### config.mk
export PLATFORM = asap7
export DESIGN_NAME = stream_comparator
export DESIGN_NICKNAME = d
export VERILOG_FILES = /design/src/rtl/stream_comparator.sv
export SDC_FILE = /design/constraint.sdc
export NUM_CORES = 1
export LEC_CHECK = 0
export BUFFER_PORTS_ARGS = -buffer_cell BUFx2_ASAP7_75t_R
export CAP_MARGIN = 10
export CORE_MARGIN = 1.2
export CORE_UTILIZATION = 33
export CORNER = TC
export CTS_CLUSTER_DIAMETER = 10
export DETAILED_ROUTE_END_ITERATION = 10
export PLACE_DENSITY_LB_ADDON = 0.2
export SLEW_MARGIN = 0
export SYNTH_ARGS = -nofsm -noshare
export SYNTH_HDL_FRONTEND = slang
export SYNTH_SLANG_ARGS = --single-unit
### constraint.sdc
# times in ps, capacitances in fF
create_clock -name clk -period 806 [get_ports clk]
set_input_delay 40.3 -clock clk [delete_from_list [all_inputs] [get_ports clk]]
set_output_delay 40.3 -clock clk [all_outputs]
set_load 2 [all_outputs]
### src/rtl/stream_comparator.sv
// stream_comparator
//   Compares two WIDTH-bit operands (unsigned or two's complement, chosen per
//   pair by signed_mode) behind a valid/ready handshake. The result is held
//   in a one-entry output register, so the block can accept a new pair every
//   cycle. Three saturating event counters track how many accepted pairs were
//   greater, lesser or equal.
//
// Ports
//   clk, rst_n          clock, asynchronous active-low reset
//   in_valid/in_ready   input handshake for a, b, signed_mode
//   a, b                operands (WIDTH bits)
//   signed_mode         1: two's complement compare, 0: unsigned compare
//   out_valid/out_ready output handshake for greater/lesser/equal
//   greater/lesser/equal one-hot result while out_valid=1, all 0 otherwise
//   clr                 synchronous clear of the event counters
//   gt_count/lt_count/eq_count  saturating event counters (CNT_W bits)
module stream_comparator #(
  parameter int unsigned WIDTH = 8,
  parameter int unsigned CNT_W = 16
) (
  input  logic             clk,
  input  logic             rst_n,
  input  logic             in_valid,
  output logic             in_ready,
  input  logic [WIDTH-1:0] a,
  input  logic [WIDTH-1:0] b,
  input  logic             signed_mode,
  output logic             out_valid,
  input  logic             out_ready,
  output logic             greater,
  output logic             lesser,
  output logic             equal,
  input  logic             clr,
  output logic [CNT_W-1:0] gt_count,
  output logic [CNT_W-1:0] lt_count,
  output logic [CNT_W-1:0] eq_count
);

  logic accept;
  logic cmp_gt;
  logic cmp_lt;
  logic cmp_eq;

  // The output register can take a new result when empty or being drained.
  assign in_ready = !out_valid || out_ready;
  assign accept   = in_valid && in_ready;

  always_comb begin
    cmp_eq = (a == b);
    cmp_gt = 1'b0;
    cmp_lt = 1'b0;
    if (signed_mode) begin
      cmp_gt = $signed(a) > $signed(b);
      cmp_lt = $signed(a) < $signed(b);
    end else begin
      cmp_gt = a > b;
      cmp_lt = a < b;
    end
  end

  function automatic logic [CNT_W-1:0] sat_inc(input logic [CNT_W-1:0] v);
    if (v == '1) begin
      return v;
    end
    return v + CNT_W'(1);
  endfunction

  // Result register: load on accept, clear flags when drained without refill.
  always_ff @(posedge clk or negedge rst_n) begin
    if (!rst_n) begin
      out_valid <= 1'b0;
      greater   <= 1'b0;
      lesser    <= 1'b0;
      equal     <= 1'b0;
    end else if (accept) begin
      out_valid <= 1'b1;
      greater   <= cmp_gt;
      lesser    <= cmp_lt;
      equal     <= cmp_eq;
    end else if (out_ready) begin
      out_valid <= 1'b0;
      greater   <= 1'b0;
      lesser    <= 1'b0;
      equal     <= 1'b0;
    end
  end

  // Event counters: clr takes priority over a same-cycle accept.
  always_ff @(posedge clk or negedge rst_n) begin
    if (!rst_n) begin
      gt_count <= '0;
      lt_count <= '0;
      eq_count <= '0;
    end else if (clr) begin
      gt_count <= '0;
      lt_count <= '0;
      eq_count <= '0;
    end else if (accept) begin
      if (cmp_gt) gt_count <= sat_inc(gt_count);
      if (cmp_lt) lt_count <= sat_inc(lt_count);
      if (cmp_eq) eq_count <= sat_inc(eq_count);
    end
  end

endmodule

### After elaboration in Yosys (flattened, before gate mapping)

Cells that the tools add are included.

| word-level totals | value |
|---|---|
| logic and storage cells | 63 |
| register bits after elaboration | 52 |
| bits in writable memories | 0 |
| bits in latches | 0 |
| ROM bits | 0 |
| input bits | 22 |
| memories | 0 |
| output and inout bits | 53 |

| cells by class | value |
|---|---|
| shift-type cells | 0 |
| reductions and logical operators | 11 |
| order comparisons | 4 |
| div/mod/pow operators | 0 |
| multiplexer cells | 31 |
| $mul | 0 |
| equal/unequal tests | 7 |
| add/subtract/negate cells | 3 |
| bitwise operators | 0 |

Operators by type and width:

| cell | count |
|---|---|
| two-way mux 16 bit | 12 |
| adder 16 x 1 -> 16 bit (second input constant) | 3 |
| == test 16 bit (second input constant) | 3 |
| two-way mux 1 bit | 19 |
| greater-than comparator 8 bit | 2 |
| < comparator 8 bit | 2 |
| nonzero test 2 bit | 5 |
| != test 3 bit (second input constant) | 3 |
| AND reduction 3 bit | 3 |
| == test 8 bit | 1 |
| logical AND 1 bit | 1 |
| zero test 1 bit | 1 |
| logical OR 1 bit | 1 |

### Longest topological paths before layout

Gate-level depths: netlist of the first run.

| logic depth | value |
|---|---|
| depth after elaboration | 9 |
| depth in mapped cells | 10 |
| mapped depth without buffers | 8 |

### Worst setup path after synthesis of the first run

OpenSTA, ideal clock, no wires.

| timing path | value |
|---|---|
| path type | register to register |
| start point | reg gt_count[3] |
| end point | reg gt_count[9] |
| slack | 436.9 ps |
| library setup time | 28.6 ps |
| cell stages (with the launch flop) | 11 |
| required time | 777.4 ps |
| arrival time | 340.5 ps |
| path through | DFFASRHQNx1 OR5x1 BUFx2 OR4x1 NOR2x1 OR3x1 OR4x1 AND2x2 BUFx3 OR4x1 AOI21x1 |

| between the ends | value |
|---|---|
| cells in the longest elaborated chain, start to end | 7 |

RTL lines:

| element | line | RTL |
|---|---|---|
| start: declaration | 34 | `output logic [CNT_W-1:0] gt_count,` |
| start signal: assignment | 99 | `if (cmp_gt) gt_count <= sat_inc(gt_count);` |
| branches (longest 7 deep; another with adder 16 x 1 -> 16 bit) | n/a |  |

Parallel ways; which one is timed is not known. The select of a mux whose other input is x is not followed.
A chain may end at the register's enable or synchronous reset.

### Worst setup path after layout of the first run

| timing path | value |
|---|---|
| start point | reg lt_count[0] |
| end point | reg lt_count[10] |

| between the ends | value |
|---|---|
| cells in the longest elaborated chain, start to end | 7 |

RTL lines:

| element | line | RTL |
|---|---|---|
| start: declaration | 35 | `output logic [CNT_W-1:0] lt_count,` |
| start signal: assignment | 100 | `if (cmp_lt) lt_count <= sat_inc(lt_count);` |
| branches (longest 7 deep; another with adder 16 x 1 -> 16 bit) | n/a |  |

Parallel ways; which one is timed is not known. The select of a mux whose other input is x is not followed.

==> summary.txt, run 1 <==
Synthesis
  • Synth top area cells: DFFASRHQNx1 40%, INVx1 6.6%, OR3x1 5.0%
  • Synthesized area: 48.7 sq um
  • Main flop type after synthesis: DFFASRHQNx1
  • Cells after Synth: between 300 and 400
  • Count leader, synth: INVx1
  • Top cell type's share of synthesized area: 40.5%
  • Syn Area/Cell: between 0.1 and 0.15 sq um
  • Post-synthesis sequential area ratio: between 40% and 50%
  • Yosys warning count: 1
  • Synth area leader: DFFASRHQNx1
  • Distinct cells, synth: 37
  • Commonest cells post-synth: 73 x INVx1, 52 x DFFASRHQNx1, 28 x OR3x1, 24 x AO21x1, 19 x AND3x1
  • Async SR Flop Fraction: 100%
  • #FFs+latches synth: 52

Detailed routing
  • Routed wire length: around 1000 microns
  • Via/cell ratio: around 6.4
  • Antenna Violating Nets Remaining: 0
  • Vias: about 3700
  • 1st-pass router iterations: 2
  • Routed wire length per instance: 1.75 microns
  • # DRC: 0
  • Initial DRC Count: 80

Power
  • Peak supply drop: between 0.8 and 0.9 mV
  • LEAKAGE: 42.7 nW
  • PwrDens: roughly 1900 nW/um^2
  • Internal: roughly 0.072 mW
  • Comb pwr share: between 20% and 30%
  • Clock power share: 37.9%
  • Seq pwr share: 39.7%
  • Net switching power: 0.0396 mW
  • Switching Share: roughly 35%

Global route
  • Vias in the first global route: roughly 3500
  • GRT Total Usage: 5.88%
  • Global-route wire length before repair: 1620 microns
  • Largest net degree at the start of global routing: 53
  • Overflow after GRT: 0

Final layout
  • Area Growth Syn to Fin: 20.8%
  • N_diodes: 0
  • Total Nets Final: slightly above 500
  • Proportion of layout cells with a drive suffix above 1: a little under a third
  • Core Util, Final: between 40 and 50%
  • Finished Layout Cells: 576

Timing
  • Final hold viol count: 0
  • Slew headroom: ~22%
  • Fin crit share: 49.0%
  • RSZ-0062 raised after global routing: false
  • Clk_skew: 4.11 ps
  • Slew Viols, Final: 0
  • Final setup viols: 0
  • Worst slew pin tran: 250 ps
  • Tmin final: between 300 and 400 ps
  • Fin Setup TNS: 0 ps
  • F_max: between 2 and 3 GHz

Critical path
  • CP Max Fanout: 19
  • Reg2Reg Capture Point: lt_count[10]
  • CP Launch Type: flip-flop
  • RR Startpoint: lt_count[0]
  • Critical path required time: around 850 ps
  • Worst r2r path cells: 8
  • Critical path endpoint category: flip-flop
  • Worst Path Arrival: roughly 440 ps
  • Crit Path Class: reg -> reg
  • R2r setup slk: a little over 400 ps

Clocking
  • Worst-Skew Late Latency: just under 60 ps
  • CTS sink cnt: 52
  • Worst-case clock buffer depth: 2
  • Clock transition at path regs: between 20 and 30 ps
  • CTS buffer count: 5
  • CTS tree: done
  • CTS root buf: BUFx4
  • Post CTS Setup Buffer Count: 0
  • H-tree Lvls: 2

Floorplan
  • Die Span X: roughly 15 microns
  • Die Span Y: 14.6 microns
  • Boundary Pins: 75
  • Core area: between 100 and 150 sq um
  • Die Area: ~210 sq um
  • Row count: 44
  • Initial Utilization: about a third

Placement
  • IO Port Bufs: between 70 and 80
  • RD Place Congestion: approximately 0.53
  • Cells after DPL: approximately 570
  • Detail Placement HPWL: just under 800 microns

Min path
  • Worst Hold Class: in -> reg
  • Hold endpoint: out_valid
  • HP Start: out_ready
  • Hold Path Depth: 3

Run
  • Max-cap viol count: 0

Run status
  • Outcome: finished clean
-- what timing repair did --
action                     in CTS  in global routing
gates resized for setup         0                  0
hold buffers                    1                  0
setup endpoints to repair       0                  0
hold endpoints to repair        1                  0
-- flip-flops by register name (all words and copies together), names as in the netlist --
| name | count |
|---|---|
| eq_count | 16 |
| gt_count | 16 |
| lt_count | 16 |
| equal | 1 |
| greater | 1 |
| lesser | 1 |
| out_valid | 1 |
-- cells in the final DEF (no fill, tap or decap), types with 2 or more instances in the layout --
cell type / count
BUFx2: 75
INVx1: 73
DFFASRHQNx1: 52
TIEHIx1: 52
OR3x1: 28
AO21x1: 24
AND3x1: 19
OR4x1: 17
NOR2x1: 16
OR2x2: 13
OA21x2: 13
XNOR2x2: 12
AOI21x1: 12
NAND2x1: 11
AND2x2: 9
OAI21x1: 8
XOR2x2: 6
OA211x2: 5
OR5x1: 5
BUFx4: 5
AND4x1: 4
MAJx2: 3
AOI221x1: 3
AO221x1: 3
AND5x1: 3
OA31x2: 3
AO31x2: 2
OAI22x1: 2
BUFx8: 2
-- critical path, stage by stage, from the launching register on --
cell and delay (ps):
DFFASRHQNx1 73, OR4x1 33, OR5x1 52, NOR2x1 27, OR2x2 34, OR4x2 51
NAND2x2 44, AO31x2 32, OA211x2 26
-- layer usage --
metal / GRT usage [%] / wire, microns / vias up
M1: - / - / 1423
M2: 13.1 / 406 / 2050
M3: 11.8 / 495 / 166
M4: 2.15 / 80 / 35
M5: 1.48 / 26 / 0
M6: 0 / 0 / 0
M7: 0 / 0 / -
-- through the flow --
step,power [mW],worst slack (ps),hold slack [ps],instance area [sq um]
finish,0.112,411,5.96,58.9
floorplan,0.0644,437,19.1,51.0
detailed placement,0.0710,418,57.3,57.9
global placement,0.0710,419,58.7,57.9
global route,0.117,401,4.36,58.9
CTS,0.113,415,4.08,58.9
-- cell type report --
type / count / area [sq um]
multi-input cells: 229 / 24.8
well taps: 88 / 2.57
fillers: 771 / 84.8
inverters: 73 / 3.19
clock buffers: 7 / 0.860
repair buffers: 75 / 5.47
tie cells: 52 / 2.27
flip-flops and latches: 52 / 19.7
-- cell families (layout without fill, tap and decap cells) --
kind of cell    count (synthesis)  in the layout  synth area share, %
flops                          52             52                 40.5
other cells                     1             52               0.0898
buf+inv                        85            155                 8.59
fa+ha+maj                       3              3                0.808
simple gates                  129            129                 24.7
compound gates                 77             77                 18.7
xor+xnor                       20             20                 6.64
-- power groups by stage --
stage	Sequential [mW]	Combinational [mW]	Clock (mW)
floorplan	0.0457	0.0186	0
global placement	0.0459	0.0251	0
detailed placement	0.0459	0.0252	0
CTS	0.0444	0.0253	0.0435
global route	0.0445	0.0268	0.0453
finish	0.0444	0.0252	0.0424
-- worst max path at each step --
stage                               to  slack (ps)        start  depth (start not counted)
after floorplan            gt_count[9]         437  gt_count[3]                         10
after global placement     lt_count[2]         419  lt_count[0]                          8
after detailed placement  lt_count[10]         418  lt_count[0]                          8
after CTS                  lt_count[9]         415  lt_count[1]                          8
after global routing      lt_count[10]         401  lt_count[0]                          8
final                     lt_count[10]         411  lt_count[0]                          8
Note: power is estimated with default switching activity, not from simulation.
==> inputs of run 2 (changes only) <==
- clock period: 806 -> 398 ps (I/O delays scaled with it)
==> summary.txt, run 2 (synthesized netlist as in run 1, its figures left out) <==
Global route
  • Largest net degree at the start of global routing: 53
  • Global-route wire length before repair: 1690 microns
  • M4 usage: between 2 and 2.5%
  • Overflow after GRT: 0
  • Vias in the first global route: around 3500
  • GRT Total Usage: 6.07%
  • Routing usage on M2: 13.7%
  • M3 GRT Util: 12.0%
  • GRT busiest layer: M2

Critical path
  • R2r setup slk: 26 ps
  • Crit Path Class: reg -> reg
  • Worst Path Arrival: around 420 ps
  • Critical path endpoint category: flip-flop
  • Critical path required time: approximately 440 ps
  • CP peak stage delay: ~76 ps
  • Worst path most repeated cell: OR3x1
  • CP Max Fanout: 4
  • CP Buf/Inv Count: 0
  • Slowest cell on the critical path: DFFASRHQNx1
  • Critical path cell sequence: OR5x1 > OR5x1 > NOR3x1 > OR3x1 > OR3x1 > OR3x1 > XNOR2x1 > AND2x4
  • Delay-heaviest family, CP: simple AND/OR/NAND/NOR gates
  • CP Launch Type: flip-flop

Detailed routing
  • # DRC: 0
  • M3 wire len: around 500 microns
  • 1st-pass router iterations: 3
  • Via/cell ratio: around 6.4
  • Antenna Violating Nets Remaining: 0
  • Routed wire length per instance: around 1.8 microns
  • Initial DRC Count: 76
  • Routed wire length: between 1000 and 1500 microns
  • Vias: around 3800
  • M2 wire length: about 420 microns
  • Wire length on M4: 99 microns

Final layout
  • Commonest non-fill, non-tap cell in the layout: BUFx2
  • Most frequent cells in the layout: 80 x BUFx2, 73 x INVx1, 52 x DFFASRHQNx1, 52 x TIEHIx1, 28 x OR3x1
  • Layout fillers: approximately 760
  • Area Growth Syn to Fin: 22.4%
  • Total Nets Final: 520
  • N_diodes: 0
  • Proportion of layout cells with a drive suffix above 1: between 30 and 40%
  • Top Registers: eq_count (16), gt_count (16), lt_count (16)

Timing
  • Worst slew pin tran: approximately 230 ps
  • Tmin final: 372 ps
  • Clk_skew: between 3 and 4 ps
  • Fin crit share: ~94%
  • Slew Viols, Final: 0
  • F_max: roughly 2.7 GHz
  • Final setup viols: 0
  • Fin Setup TNS: 0 ps
  • Final hold viol count: 0
  • Slew headroom: a little over a quarter
  • RSZ-0062 raised after global routing: false

Clocking
  • Cts repair resizes: 0
  • CTS sink cnt: 52
  • Clock transition at path regs: around 28 ps
  • CTS root buf: BUFx4
  • CTS buffer count: 5
  • H-tree Lvls: 2
  • Worst-case clock buffer depth: 2
  • CTS tree: done
  • Post CTS Setup Buffer Count: 0
  • Hold-fix buffers at CTS: 4
  • Worst-Skew Late Latency: between 50 and 60 ps

Floorplan
  • Initial Utilization: about a third
  • Boundary Pins: 75
  • Die Span X: around 15 microns
  • Die Span Y: about 15 microns
  • Row count: 44
  • Die Area: around 210 sq um
  • Core area: approximately 140 sq um

Run
  • Max-cap viol count: 0

Run status
  • Outcome: finished clean

Min path
  • Worst Hold Class: in -> reg

Power
  • LEAKAGE: 44.1 nW
  • Peak supply drop: 1.19 mV
  • Total power: 0.227 mW
  • PwrDens: around 3800 nW/um^2

Placement
  • Detail Placement HPWL: slightly above 800 microns
  • IO Port Bufs: between 70 and 80
  • RD Place Congestion: about 0.52
[run 2: routing by layer]
| layer | part of all wire (%) | vias up |
|---|---|---|
| M7 | 0 | - |
| M6 | 0 | 0 |
| M5 | 2.7 | 0 |
| M4 | 9.5 | 37 |
| M3 | 48 | 205 |
| M2 | 40 | 2088 |
| M1 | - | 1444 |
[run 2: worst paths after layout]
check | start | to | cells past startpoint
hold reg to reg | equal | equal | 1
max in group asynchronous | rst_n | lt_count[1] | 1
min in group asynchronous | rst_n | eq_count[10] | 1
setup reg to reg | eq_count[9] | eq_count[10] | 8
setup / recovery | eq_count[9] | eq_count[10] | 8
hold / removal | clr | gt_count[5] | 2
[run 2: final cells by class]
type	instances	area, sq um	share of cell area (%)
multi-input cells	229	24.8	41.5
flip-flops and latches	52	19.7	33.0
repair buffers	85	6.30	10.6
inverters	73	3.19	5.35
well taps	88	2.57	4.30
tie cells	52	2.27	3.81
clock buffers	8	0.831	1.39
[run 2: power breakdown]
part           switching [mW]  total [mW]  internal (mW)
clock network          0.0490      0.0852         0.0363
logic                  0.0319      0.0513         0.0194
registers             0.00210      0.0899         0.0878
[run 2: metrics by stage]
stage	area [sq um]	hold slack (ps)	utilization [%]	cells	setup WS [ps]
2_1_floorplan	51.0	-1.26	-	418	28.9
6_report	59.7	3.47	41.5	587	25.6
5_1_grt	59.7	5.13	41.5	587	18.1
3_3_place_gp	58.5	44.9	40.7	575	38.2
3_5_place_dp	58.5	45.9	40.7	575	31.3
4_1_cts	59.7	2.49	41.5	587	27.6
==> inputs of run 3 (changes only) <==
- clock period: 398 -> 400 ps (I/O delays scaled with it)
==> summary.txt, run 3 (synthesized netlist as in run 1, its figures left out) <==
Run status
  • Outcome: finished with violations
  • Failing checks: hold timing

Power
  • Clock power share: between 40% and 50%
  • Switching Share: between 30 and 40%
  • Comb pwr share: a little over a fifth
  • LEAKAGE: approximately 45 nW
  • Peak supply drop: roughly 1.2 mV
  • PwrDens: approximately 4000 nW/um^2
  • Internal: ~0.16 mW
  • Net switching power: about 0.083 mW
  • Seq pwr share: a little under two fifths

Detailed routing
  • Vias: 3715
  • Antenna Violating Nets Remaining: 0
  • # DRC: 0
  • Initial DRC Count: 61
  • Routed wire length: about 1000 microns
  • Routed wire length per instance: around 1.8 microns
  • Via/cell ratio: about 6.3
  • 1st-pass router iterations: 2

Clocking
  • CTS buffer count: 5
  • Worst-Skew Late Latency: roughly 60 ps
  • CTS tree: done
  • H-tree Lvls: 2
  • CTS sink cnt: 52
  • Post CTS Setup Buffer Count: 0
  • Clock transition at path regs: about 29 ps
  • Worst-case clock buffer depth: 2
  • CTS root buf: BUFx4

Critical path
  • CP Max Fanout: 4
  • Crit Path Class: reg -> reg
  • Critical path cell sequence: OR4x1 > OR5x1 > NOR3x1 > OR3x1 > OR3x1 > OR3x1 > XNOR2x1 > AND2x4
  • Delay-heaviest family, CP: simple AND/OR/NAND/NOR gates
  • RR Startpoint: eq_count[2]
  • CP Launch Type: flip-flop
  • CP Buf/Inv Count: 0
  • Worst r2r path cells: 8
  • CP peak stage delay: approximately 77 ps
  • Reg2Reg Capture Point: eq_count[10]
  • Critical path required time: ~440 ps
  • Worst Path Arrival: just over 400 ps
  • Slowest cell on the critical path: DFFASRHQNx1
  • Worst path most repeated cell: OR3x1
  • R2r setup slk: between 30 and 40 ps
  • Critical path endpoint category: flip-flop

Timing
  • RSZ-0062 raised after global routing: false
  • Slew Viols, Final: 0
  • Fin Setup TNS: 0 ps
  • Slew headroom: 24.9%
  • Final setup viols: 0
  • F_max: between 2 and 3 GHz
  • Tmin final: approximately 370 ps
  • Final hold viol count: 1
  • Fin crit share: a little over 90%
  • Worst slew pin tran: between 200 and 250 ps
  • Clk_skew: about 4.4 ps
  • Worst hold slack: -2.28 ps

Global route
  • GRT Total Usage: between 6 and 7%
  • Largest net degree at the start of global routing: 53
  • Vias in the first global route: between 3000 and 4000
  • Overflow after GRT: 0
  • Global-route wire length before repair: around 1700 microns

Final layout
  • Multi-input logic area: around 25 sq um
  • Layout fillers: slightly below 800
  • Total Nets Final: 520
  • Most frequent cells in the layout: 78 x BUFx2, 73 x INVx1, 52 x DFFASRHQNx1, 52 x TIEHIx1, 28 x OR3x1
  • Top Registers: eq_count (16), gt_count (16), lt_count (16)
  • Proportion of layout cells with a drive suffix above 1: roughly a third
  • Commonest non-fill, non-tap cell in the layout: BUFx2
  • Area Growth Syn to Fin: 23.1%
  • FF/Latch Area: between 15 and 20 sq um
  • N_diodes: 0

Placement
  • Detail Placement HPWL: ~800 microns
  • RD Place Congestion: ~0.53
  • IO Port Bufs: 74

Floorplan
  • Die Span Y: 14.6 microns
  • Die Span X: between 10 and 15 microns
  • Boundary Pins: 75
  • Core area: around 140 sq um
  • Die Area: ~210 sq um
  • Initial Utilization: about a third
  • Row count: 44

Min path
  • Worst Hold Class: in -> async

Run
  • Max-cap viol count: 0
run 3: cell count changes in the layout (fill, tap and decap cells not counted):
cell,previous run,this run
BUFx10,0,2
BUFx2,80,78
BUFx3,7,6
BUFx6f,0,1
run 3: final cells by class:
type                    instances  area share, %
flip-flops and latches         52           32.9
tie cells                      52           3.79
inverters                      73           5.32
multi-input cells             229           41.3
well taps                      88           4.28
repair buffers                 85           10.6
clock buffers                   8           1.82
run 3: power by group through the flow:
stage	Combinational, mW	Clock (mW)	Sequential (mW)
finish	0.0515	0.101	0.0894
floorplan	0.0375	0	0.0922
detailed placement	0.0512	0	0.0924
CTS	0.0520	0.104	0.0894
global placement	0.0510	0	0.0925
global route	0.0548	0.108	0.0895
run 3: worst max path at each step:
stage	from	endpoint	slack (ps)	cells past startpoint
after global routing	lt_count[0]	lt_count[9]	22	8
after global placement	lt_count[0]	lt_count[8]	40	8
final	eq_count[2]	eq_count[10]	32	8
after floorplan	gt_count[3]	gt_count[9]	31	10
after CTS	lt_count[0]	lt_count[9]	34	8
after detailed placement	eq_count[8]	eq_count[10]	38	8
run 3: routing by layer:
layer / wire (microns) / vias to the layer above / track usage, %
M1: - / 1445 / -
M2: 419 / 2060 / 13.4
M3: 507 / 175 / 12.5
M4: 85 / 35 / 2.11
M5: 29 / 0 / 1.64
M6: 0 / 0 / 0
M7: 0 / - / 0
run 3: what timing repair did:
item	in CTS	in global routing
endpoints found under the hold margin	4	0
hold buffers	4	0
resized for setup	0	0
run 3: per-stage QoR:
stage                     cells  power, mW  util [%]  cell area, sq um  worst slack (ps)
after global placement      575      0.144      40.8              58.6              40.2
after global routing        587      0.252      41.7              60.0              22.3
after CTS                   587      0.245      41.7              60.0              33.8
after floorplan             418      0.130         -              51.0              30.9
after detailed placement    575      0.144      40.8              58.6              38.4
final                       587      0.242      41.7              60.0              32.4
